[src/rtl/text_buffer.sv]
// Character-cell text buffer: cursor-addressed writes, scroll and clear sweeps, combinational read.
// Optional blinking cursor overlay is enabled by defining TEXT_BUFFER_CURSOR_EN.
module text_buffer #(
  parameter int unsigned ROW_NUMBER = 7,
  parameter int unsigned COL_NUMBER = 20,
  parameter logic [7:0]  BLANK_ID   = 8'h20,
  parameter logic [7:0]  CURSOR_ID  = 8'h7F,
  parameter int unsigned BLINK_BITS = 24
) (
  input  logic       clk,
  input  logic       rst_n,
  input  logic       wr_valid,
  output logic       wr_ready,
  input  logic [7:0] wr_data,
  input  logic [3:0] char_row,
  input  logic [5:0] char_col,
  output logic [7:0] character_id,
  output logic [3:0] cursor_row,
  output logic [5:0] cursor_col
);
  localparam int unsigned Cells     = ROW_NUMBER * COL_NUMBER;
  localparam int unsigned IdxW      = $clog2(Cells);
  localparam logic [3:0]  LastRow   = 4'(ROW_NUMBER - 1);
  localparam logic [5:0]  LastCol   = 6'(COL_NUMBER - 1);
  localparam logic [7:0]  LastCell  = 8'(Cells - 1);
  localparam logic [7:0]  CopyCells = 8'(Cells - COL_NUMBER);

  typedef enum logic [1:0] {StClear, StIdle, StScroll} state_e;

  state_e          state_q;
  logic [7:0]      sweep_q;
  logic [3:0]      cur_row_q;
  logic [5:0]      cur_col_q;
  logic            ready_q;
  logic [7:0]      mem [Cells];

  logic            accept, is_print, is_newline, is_bs, is_clear;
  logic [3:0]      bs_row;
  logic [5:0]      bs_col;
  logic            mem_we;
  logic [IdxW-1:0] mem_waddr;
  logic [7:0]      mem_wdata;

  function automatic logic [IdxW-1:0] cell_idx(input logic [3:0] r, input logic [5:0] c);
    return IdxW'(32'(r) * COL_NUMBER + 32'(c));
  endfunction

  assign accept     = wr_valid && ready_q;
  assign is_print   = (wr_data >= 8'h20) && (wr_data <= 8'h7E);
  assign is_newline = (wr_data == 8'h0A) || (wr_data == 8'h0D);
  assign is_bs      = (wr_data == 8'h08);
  assign is_clear   = (wr_data == 8'h0C);

  assign wr_ready   = ready_q;
  assign cursor_row = cur_row_q;
  assign cursor_col = cur_col_q;

  always_comb begin
    bs_row = cur_row_q;
    bs_col = cur_col_q;
    if (cur_col_q != 6'd0) begin
      bs_col = cur_col_q - 6'd1;
    end else if (cur_row_q != 4'd0) begin
      bs_row = cur_row_q - 4'd1;
      bs_col = LastCol;
    end
  end

  // Cell write port: sweeps own it while busy, accepted codes own it in idle.
  always_comb begin
    mem_we    = 1'b0;
    mem_waddr = IdxW'(sweep_q);
    mem_wdata = BLANK_ID;
    case (state_q)
      StClear: mem_we = 1'b1;
      StScroll: begin
        mem_we = 1'b1;
        if (sweep_q < CopyCells) begin
          mem_wdata = mem[IdxW'(32'(sweep_q) + COL_NUMBER)];
        end
      end
      StIdle: begin
        if (accept && is_print) begin
          mem_we    = 1'b1;
          mem_waddr = cell_idx(cur_row_q, cur_col_q);
          mem_wdata = wr_data;
        end else if (accept && is_bs) begin
          mem_we    = 1'b1;
          mem_waddr = cell_idx(bs_row, bs_col);
        end
      end
      default: mem_we = 1'b0;
    endcase
  end

  always_ff @(posedge clk) begin
    if (mem_we) begin
      mem[mem_waddr] <= mem_wdata;
    end
  end

  always_ff @(posedge clk or negedge rst_n) begin
    if (!rst_n) begin
      state_q   <= StClear;
      sweep_q   <= '0;
      cur_row_q <= '0;
      cur_col_q <= '0;
      ready_q   <= 1'b0;
    end else begin
      case (state_q)
        StClear, StScroll: begin
          if (state_q == StClear) begin
            cur_row_q <= '0;
            cur_col_q <= '0;
          end
          if (sweep_q == LastCell) begin
            sweep_q <= '0;
            state_q <= StIdle;
            ready_q <= 1'b1;
          end else begin
            sweep_q <= sweep_q + 8'd1;
          end
        end
        StIdle: begin
          if (accept) begin
            if (is_clear) begin
              state_q   <= StClear;
              ready_q   <= 1'b0;
              cur_row_q <= '0;
              cur_col_q <= '0;
            end else if (is_bs) begin
              cur_row_q <= bs_row;
              cur_col_q <= bs_col;
            end else if (is_newline || (is_print && cur_col_q == LastCol)) begin
              cur_col_q <= '0;
              if (cur_row_q == LastRow) begin
                state_q <= StScroll;
                ready_q <= 1'b0;
              end else begin
                cur_row_q <= cur_row_q + 4'd1;
              end
            end else if (is_print) begin
              cur_col_q <= cur_col_q + 6'd1;
            end
          end
        end
        default: begin
          state_q <= StClear;
          sweep_q <= '0;
          ready_q <= 1'b0;
        end
      endcase
    end
  end

`ifdef TEXT_BUFFER_CURSOR_EN
  logic [BLINK_BITS-1:0] blink_q;

  always_ff @(posedge clk or negedge rst_n) begin
    if (!rst_n) begin
      blink_q <= '0;
    end else begin
      blink_q <= blink_q + 1'b1;
    end
  end
`endif

  always_comb begin
    character_id = BLANK_ID;
    if (char_row <= LastRow && char_col <= LastCol) begin
      character_id = mem[cell_idx(char_row, char_col)];
    end
`ifdef TEXT_BUFFER_CURSOR_EN
    if (state_q == StIdle && blink_q[BLINK_BITS-1] &&
        char_row == cur_row_q && char_col == cur_col_q) begin
      character_id = CURSOR_ID;
    end
`endif
  end

endmodule

[config.mk]
export PLATFORM = asap7
export DESIGN_NAME = text_buffer
export DESIGN_NICKNAME = d
export VERILOG_FILES = /design/src/rtl/text_buffer.sv
export SDC_FILE = /design/constraint.sdc
export NUM_CORES = 1
export LEC_CHECK = 0
export ABC_AREA = 1
export BUFFER_PORTS_ARGS = -buffer_cell BUFx2_ASAP7_75t_R
export CORE_MARGIN = 1
export CORE_UTILIZATION = 50
export CORNER = WC
export DETAILED_ROUTE_END_ITERATION = 7
export GPL_ROUTABILITY_DRIVEN = 0
export PLACE_DENSITY = 0.7
export SLEW_MARGIN = 10
export SYNTH_ARGS = -nofsm -noshare
export SYNTH_HDL_FRONTEND = slang
export SYNTH_SLANG_ARGS = --single-unit
[constraint.sdc]
# times in ps, capacitances in fF
create_clock -name clk -period 770 [get_ports clk]
set_input_delay 77 -clock clk [delete_from_list [all_inputs] [get_ports clk]]
set_output_delay 77 -clock clk [all_outputs]
set_load 2 [all_outputs]
## Yosys cells after proc, flatten, opt, wreduce, memory -nomap -nowiden

Memory sizes are Yosys's and may differ from the RTL's.
Cells that the tools add are included.

- Input bits: 21
- Flip-flop bits (word level): 21
- Logic and storage cells: 103
- Bits in writable memories: 1120
- Memory bits (read-only): 0
- Output and inout bits: 19
- Memories: 1
- Bits in latches: 0

Memories:

| name | words | width | read ports | clocked after memory_dff | write ports | line | source |
|---|---|---|---|---|---|---|---|
| mem | 140 | 8 | 2 | 0 | 1 | 35 | `logic [7:0] mem [Cells];` |

- Bitwise operators: 0
- Mux-type cells: 46
- Magnitude comparators: 5
- Multipliers: 3
- Equal/unequal tests: 18
- $add $sub $neg: 9
- Shift operators: 0
- Div/mod/pow operators: 0
- Reduce and logical (&&, ||, !) cells: 16

Operators by type and width:

| cell | number |
|---|---|
| $mux W8 | 7 |
| $mux W6 | 8 |
| $eq A8 B4 Y1 const B | 4 |
| $mux W4 | 8 |
| $pmux W8 S2 | 2 |
| $add A8 B6 Y8 | 3 |
| $mul A4 B3 Y6 const B | 3 |
| $mux W2 | 6 |
| $pmux W6 S2 | 1 |
| $mux W1 | 10 |
| $reduce_and A5 Y1 | 2 |
| $ne A3 B3 Y1 const B | 3 |
| $add A8 B1 Y8 const B | 1 |
| $add A8 B5 Y8 const B | 1 |
| $eq A8 B8 Y1 const B | 1 |
| $ge A8 B6 Y1 const B | 1 |
| $le A8 B7 Y1 const B | 1 |
| $lt A8 B7 Y1 const B | 1 |
| $ne A4 B4 Y1 const B | 2 |
| $pmux W4 S2 | 1 |
| $add A6 B1 Y6 const B | 1 |
| $eq A6 B5 Y1 const B | 1 |
| $le A6 B5 Y1 const B | 1 |
| $logic_and A1 B1 Y1 | 6 |
| other kinds (19) | 22 |

## Logic depth before layout (Yosys ltp)

Gate-level depths: netlist of the first run.

- Depth after elaboration: 9
- Gate-level depth with buffers: 21
- Depth with buffers taken out: 18

## Worst setup path before layout of the first run

Ideal clock, no wire load.

- Path kind: flip-flop to flip-flop
- Start: reg cur_col_q[3] (netlist: cursor_col[3])
- End: mem mem[84][1]
- Arrival: 855.4 ps
- Cell stages (with the launch flop): 19
- Required time: 740.0 ps
- Setup slack: -115.5 ps
- Buffers on the path: 2
- Cells stage by stage: DFFASRHQNx1 NAND2x1 NOR2x2 NAND2x2 OAI21x1 INVx1 MAJx2 INVx1 FAx1 NAND2x1 AOI21x1 AO21x1 INVx1 NAND2x1 NOR3x1 BUFx2 BUFx2 NAND3x1 NAND2x1

- Cells in the longest elaborated chain, start to end: 7
- Elaborated cells on any way between the ends: 11
- Those cells by class: add/sub: 3; mul: 1; mux: 6; reduce/logical: 1

Ends and longest elaborated chain:

| what | line | source |
|---|---|---|
| start, declared | 33 | `logic [5:0] cur_col_q;` |
| start signal, assigned | 133 | `cur_col_q <= bs_col;` |
| start signal, assigned | 143 | `cur_col_q <= cur_col_q + 6'd1;` |
| $reduce_bool A6 Y1 | 61 | `if (cur_col_q != 6'd0) begin` |
| $mux W4 | 61 |  |
| $mul A4 B3 Y6 | 45 | `return IdxW'(32'(r) * COL_NUMBER + 32'(c));` |
| $add A8 B6 Y8 | 45 |  |
| $mux W8 | 87 | `end else if (accept && is_bs) begin` |
| $mux W8 * | 83 | `if (accept && is_print) begin` |
| $mux W8 * | 74 | `case (state_q)` |
| end, declared | 35 |  |

Every way passes the cells marked *; elsewhere a longest branch is shown, timed or not.

## Worst setup path in the final report of the first run

- Start: reg sweep_q[0]
- End: mem mem[77][3]

- Cells in the longest elaborated chain, start to end: 4
- Elaborated cells on any way between the ends: 8
- Those cells by class: add/sub: 1; order compare: 1; mux: 5; memory: 1

Ends and longest elaborated chain:

| what | line | source |
|---|---|---|
| start, declared | 31 | `logic [7:0] sweep_q;` |
| start signal, assigned | 121 | `sweep_q <= sweep_q + 8'd1;` |
| $add A8 B5 Y8 | 79 | `mem_wdata = mem[IdxW'(32'(sweep_q) + COL_NUMBER)];` |
| $mem_v2 Z140 W8 | n/a |  |
| $mux W8 | 78 | `if (sweep_q < CopyCells) begin` |
| $pmux W8 S2 | 74 |  |

Several ways; a longest one is shown, not always the timed one.

==> run metrics, run 1 <==
die height a little over 50 um; final hold vios 0; endpoints failing setup roughly 1100; Tmin final ~850 ps; Routed WL slightly above 40000 um; Crit. End Element register; busiest grt layer M2; Syn Area/Cell about 0.12 um^2; power per cell area just under 5000 nW/um^2; FILL cells about 12000; M2 wire length 11800 um; register bit total from synthesis roughly 1100; hpwl dp 28200 um; RSZ-0062 raised after global routing true; Slew headroom 0.0467; largest net degree at the start of global routing about 70; Mapped Cells between 10000 and 15000; Starting Density 0.503; fin crit share 1.11; root buffer cell BUFx16f; post-route ant nets 0; Final WS setup -82.2 ps; row count between 150 and 200; later-pin clock latency in the skew report 139 ps; hold slack between 30 and 40 ps; via count 101497; failing checks setup timing; post-DR wirelength/cell ~3.7 um; sequential fraction of the synthesis area 0.274; Total Routing Usage GR 0.179; Synth warnings 1; worst slack at placement -89.9 ps; CP startpoint kind register; Iteration-0 DRC Markers around 2300; vias in the first global route around 87000; Setup Crit Path Kind register to register; fraction of layout cells with a size suffix above 1 0.207; antenna fix cells 0; top-area cell type share of the netlist area 0.268; # DRC 0; Via-to-Cell Ratio slightly above 9; die area around 2600 um^2; CTS Buf Count approximately 70; crit path max fanout 23; area leader, netlist DFFHQNx1; nets@finish between 10000 and 15000; htree depth 3; CP required a little under 900 ps; first-pass GRT wire length 57000 um; Distinct cells, synth 43; IO Port Bufs 39; skew final about 15 ps; maximum vdd ir drop 0.00293 V; M4 wire length around 7800 um; Worst Path Arrival between 900 and 1000 ps; max_cap viols 0; core area ~2400 um^2; gr ovfl total 0; Area Growth Syn to Fin 10.4%; clock sink total about 1100; Slew Limit Fails 0; total power around 6600 uW; clk buf depth 3; worst r2r path cells 18; status finished with violations; M4 usage in global routing 0.0698; FMAX ~1200 MHz; Die X just over 50 um; Slew @ Worst Pin 305 ps; worst hold path class primary input to async pin; M3 WL 19800 um; Leakage 17.4 uW; GR Layer Usage M2 0.390; Worst-path clk slew between 20 and 25 ps; Synth area leaders DFFHQNx1 27%, NAND3x1 15%, OAI21x1 12%; synthesized area between 1000 and 1500 um^2; TritonCTS clock tree built; boundary pin count 40; M3 Usage GRT 0.365; 1st-pass router iterations 5
worst paths after layout:
| path | endpoint | slack (ps) | from |
|---|---|---|---|
| setup / recovery | mem[77][3]$_DFFE_PP_ | -82 | sweep_q[0]$_DFFE_PN0N_ |
| hold reg to reg | mem[128][7]$_DFFE_PP_ | 81 | mem[128][7]$_DFFE_PP_ |
| setup reg to reg | mem[77][3]$_DFFE_PP_ | -82 | sweep_q[0]$_DFFE_PN0N_ |
| min in group clk | state_q[1]$_DFFE_PN0P_ | 66 | wr_valid |
| max in group asynchronous | sweep_q[2]$_DFFE_PN0N_ | 691 | rst_n |
| hold / removal | cursor_col[1]$_DFFE_PN0P_ | 36 | rst_n |
critical path, cell delays in order (launching register included):
cell and delay [ps]:
DFFASRHQNx1 111, BUFx6f 48, BUFx6f 36, NOR2x2 49, INVx4 35, BUFx6f 46
BUFx2 50, OA211x2 52, NOR2x1 24, OR3x1 37, NOR2x1 29, OAI21x1 34
AOI21x1 36, OAI21x1 31, BUFx6f 36, BUFx5 52, BUFx3 48, NAND3x1 20
NAND2x1 20
synthesized netlist by cell type (all sizes together):
cell / n
AO32: 12
AOI22: 97
TIEHI: 1
DFFHQN: 1120
AO221: 111
AOI211: 23
NAND2: 1336
BUF: 1044
AOI221: 12
MAJ: 1
NOR2: 213
OR3: 47
AO21: 1437
OR2: 1
XNOR2: 4
OR4: 4
OA21: 508
AO22: 42
NAND3: 1125
AND2: 59
INV: 1225
AND3: 156
OAI21: 1276
OAI22: 6
AOI21: 140
OA211: 61
AND5: 3
DFFASRHQN: 20
OA22: 21
FA: 7
NOR3: 19
XOR2: 21
timing repair:
| item | CTS | global route |
|---|---|---|
| setup buffers | 38 | 12 |
| hold endpoints to repair | 20 | 0 |
| hold buffers | 3 | 0 |
| cloned | 25 | 16 |
| endpoints found under the setup margin | 1128 | 1128 |
| gates resized for setup | 235 | 142 |
| pin swaps | 76 | 44 |
where the power goes:
group          switching (uW)  total [uW]  internal, uW  leakage (uW)
Combinational            2250        3580          1320          13.7
Clock                     545        1380           831         0.826
Sequential               57.6        1630          1570          2.87
cells by family (layout without fill, tap and decap cells):
logic type / count (synthesis) / after routing / share of synthesized area
AO/OA/AOI/OAI: 3746 / 3746 / 0.326
AND/OR/NAND/NOR: 2963 / 2963 / 0.281
buffers and inverters: 2269 / 2648 / 0.114
flip-flops: 1140 / 1140 / 0.274
XOR/XNOR: 25 / 25 / 0.00329
adder cells (fa/ha/maj): 8 / 8 / 0.00128
other: 1 / 20 / 0.0000358
placed cells by master, fill, tap and decap left out, types with 8 or more instances in the layout:
| cell type | n |
|---|---|
| AOI22x1 | 97 |
| INVx1 | 1185 |
| AOI211x1 | 23 |
| AO221x1 | 111 |
| OA211x2 | 61 |
| BUFx4f | 31 |
| AO22x1 | 42 |
| NAND2x1 | 1323 |
| NAND3x2 | 11 |
| AND3x1 | 153 |
| BUFx6f | 467 |
| AO32x1 | 12 |
| BUFx16f | 10 |
| INVx3 | 12 |
| BUFx2 | 423 |
| OA21x2 | 508 |
| NAND2x2 | 13 |
| AND2x2 | 59 |
| INVx4 | 20 |
| OA22x2 | 21 |
| XOR2x2 | 21 |
| INVx2 | 8 |
| AOI21x1 | 140 |
| BUFx12f | 100 |
| OAI21x1 | 1276 |
| NOR2x1 | 206 |
| OR3x1 | 47 |
| TIEHIx1 | 20 |
| AOI221x1 | 12 |
| BUFx10 | 22 |
| BUFx24 | 67 |
| AO21x1 | 1433 |
| NOR3x1 | 15 |
| BUFx3 | 231 |
| DFFHQNx1 | 1120 |
| NAND3x1 | 1114 |
| BUFx5 | 52 |
| DFFASRHQNx1 | 20 |
area by class of cell:
cell class                      count  area [um^2]  area share
Timing Repair Buffer             1299          157       0.116
Sequential cell                  1140          334       0.248
Inverter                         1225         55.1      0.0409
Multi-Input combinational cell   6742          749       0.556
Clock buffer                      111         36.4      0.0270
Tie cell                           20        0.875    0.000649
Clock inverter                     13         2.04     0.00151
Tap cell                          456         13.3     0.00987
per-stage QoR:
| step | cells | TNS [ps] | area, um^2 | utilization |
|---|---|---|---|---|
| 3_3_place_gp | 10789 | -65424 | 1280 | 0.528 |
| 3_5_place_dp | 10789 | -72033 | 1280 | 0.528 |
| 5_1_grt | 11006 | -82191 | 1350 | 0.556 |
| 6_report | 11006 | -65661 | 1350 | 0.556 |
| 2_1_floorplan | 10171 | -77705 | 1230 | - |
| 4_1_cts | 10979 | -45050 | 1340 | 0.551 |
registers in the layout (all words and copies together) (netlist names):
register    flops
mem          1120
cursor_col      6
cursor_row      4
sweep_q         8
state_q         2
layer usage:
layer / share of wire / vias up
M7: 0.00063 / -
M6: 0.0015 / 8
M5: 0.043 / 63
M2: 0.29 / 54975
M1: - / 34509
M4: 0.19 / 1295
M3: 0.48 / 10647
Note: power is estimated with default switching activity, not from simulation.
==> run 2: changes to the inputs <==
--- a/config.mk
+++ b/config.mk
@@ -12,6 +12,7 @@
 export CORNER = WC
 export DETAILED_ROUTE_END_ITERATION = 7
 export GPL_ROUTABILITY_DRIVEN = 0
+export MAX_ROUTING_LAYER = M5
 export PLACE_DENSITY = 0.7
 export SLEW_MARGIN = 10
 export SYNTH_ARGS = -nofsm -noshare
==> run metrics, run 2 (same netlist as run 1, synthesis figures left out) <==
status finished with violations; failing checks setup timing; Int Pwr between 3000 and 4000 uW; post-DR wirelength/cell between 3 and 4 um; sequential share of power 0.246; Via-to-Cell Ratio between 9 and 10; Tmin final approximately 850 ps; gr ovfl total 0; antenna fix cells 0; Max stage delay cell, worst path DFFASRHQNx1; final hold vios 0; CP startpoint kind register; clock sink total 1140; Max stage delay on crit path roughly 110 ps; via count 101292; post-detailed-placement cell area ~1300 um^2; CP required around 900 ps; fraction of layout cells with a size suffix above 1 0.212; post-placement cell count about 11000; Die X between 50 and 60 um; skew final between 15 and 20 ps; Area Growth Syn to Fin 11.0%; Crit. End Element register; 1st-pass router iterations 6; clk buf depth 3; RSZ-0062 raised after global routing true; Non-Filler Instances 11068; # DRC 0; critical path buffer and inverter count 5; root buffer cell BUFx16f; Total Routing Usage GR 0.233; Setup Crit Path Kind register to register; Worst-path clk slew 22 ps; Gate power share 0.543; TritonCTS clock tree built; Clock power frac 0.211; power per cell area roughly 4900 nW/um^2; IO Port Bufs 39; die area around 2600 um^2; crit path max fanout 17; boundary pin count 40; post-route ant nets 0; hpwl dp approximately 29000 um; vias in the first global route just under 90000; fin crit share 1.11; Top delay family on crit path buffers and inverters; Psw between 2000 and 3000 uW; commonest non-fill, non-tap cell in the layout AO21x1; Final Cell Area about 1400 um^2; htree depth 3; core area approximately 2400 um^2; number of flip-flops in the largest register 1120; first-pass GRT wire length 57100 um; Sw Share 0.429; max_cap viols 0; Slew headroom 0.247; die height just over 50 um; Starting Density 0.503; nets@finish 10591; endpoints failing setup about 1100; later-pin clock latency in the skew report between 100 and 150 ps; maximum vdd ir drop 0.00342 V; Slew Limit Fails 0; commonest non-fill, non-tap cells in the layout 1435 x AO21x1, 1327 x NAND2x1, 1276 x OAI21x1, 1184 x INVx1, 1120 x DFFHQNx1; largest net degree at the start of global routing 56; crit path cell chain NAND2x1 -> NOR2x2 -> BUFx6f -> AOI21x1 -> BUFx3 -> NAND2x2 -> MAJx2 -> INVx2 -> FAx1 -> NAND2x1 -> AOI21x1 -> AO21x2 -> AO21x2 -> NOR3x1 -> BUFx10 -> BUFx6f -> NAND3x1 -> NAND2x1; most used cell, CP NAND2x1; CTS Buf Count 69; Routed WL 41200 um; Final WS setup -83.5 ps; Iteration-0 DRC Markers around 2300; Leakage 17.5 uW; worst hold path class primary input to async pin; Top reg by flops mem; FMAX roughly 1200 MHz; row count ~180; Worst Path Arrival roughly 960 ps; Slew @ Worst Pin between 200 and 250 ps
[run 2: cell types whose count changed in the layout (fill, tap and decap cells not counted), moves of 4 or more]
| cell | delta |
|---|---|
| BUFx6f | +22 |
| NAND2x1 | +4 |
| NAND3x2 | +11 |
| BUFx12f | -15 |
| NAND3x1 | -11 |
| BUFx10 | +9 |
| BUFx5 | +13 |
| BUFx4f | -13 |
| NAND2x2 | -4 |
| BUFx2 | +44 |
[run 2: layout make-up]
class                           instances  area [um^2]
Tap cell                              456         13.3
Clock buffer                          106         37.7
Clock inverter                         14         1.37
Sequential cell                      1140          334
Timing Repair Buffer                 1365          161
Fill cell                           11594         1070
Multi-Input combinational cell       6742          750
Inverter                             1225         55.1
Tie cell                               20        0.875
[run 2: power by group through the flow]
| stage | clock (uW) | sequential [uW] | combinational (uW) |
|---|---|---|---|
| 3_5_place_dp | 0 | 1680 | 3400 |
| 3_3_place_gp | 0 | 1680 | 3380 |
| 4_1_cts | 1390 | 1630 | 3450 |
| 2_1_floorplan | 0 | 1670 | 2440 |
| 6_report | 1410 | 1630 | 3610 |
| 5_1_grt | 1440 | 1640 | 3660 |
[run 2: path summary, 6_finish.rpt]
| path | from | end | slack, ps | cells past startpoint |
|---|---|---|---|---|
| setup / recovery | cursor_col[2]$_DFFE_PN0P_ | mem[52][6]$_DFFE_PP_ | -84 | 18 |
| hold / removal | rst_n | cursor_col[5]$_DFFE_PN0P_ | 30 | 4 |
| setup reg to reg | cursor_col[2]$_DFFE_PN0P_ | mem[52][6]$_DFFE_PP_ | -84 | 18 |
| hold reg to reg | mem[128][7]$_DFFE_PP_ | mem[128][7]$_DFFE_PP_ | 82 | 1 |
| max in group asynchronous | rst_n | cursor_row[3]$_DFFE_PN0P_ | 695 | 4 |
| min in group clk | wr_valid | state_q[1]$_DFFE_PN0P_ | 62 | 5 |
[run 2: stage by stage]
step	util	power [uW]	hold slack (ps)	setup TNS (ps)	setup slack, ps
after floorplan	-	4110	48.8	-77705	-75.1
after global placement	0.531	5060	79.7	-76911	-91.1
final	0.558	6650	30.0	-71047	-83.5
after detailed placement	0.531	5080	81.1	-86722	-100
after CTS	0.554	6480	13.9	-62327	-70.1
after global routing	0.558	6730	26.3	-98181	-106
[run 2: routing by layer]
| metal | wire [um] | vias to the layer above | track usage |
|---|---|---|---|
| M1 | - | 34630 | - |
| M2 | 12000 | 55497 | 0.397 |
| M3 | 19700 | 10122 | 0.366 |
| M4 | 7740 | 1043 | 0.0663 |
| M5 | 1710 | 0 | 0.0437 |
| M6 | 0 | 0 | - |
| M7 | 0 | - | - |
[run 2: repair_timing]
item	4_1_cts	5_1_grt
setup buffers	34	12
hold buffers	3	0
hold endpoints to repair	20	0
pin swaps	81	33
gates resized for setup	196	146
gates cloned	23	14
setup endpoints to repair	1128	1128
[run 2: worst min-delay path: stages]
cell	delay [ps]
BUFx2	19
BUFx2	23
BUFx2	23
BUFx2	73
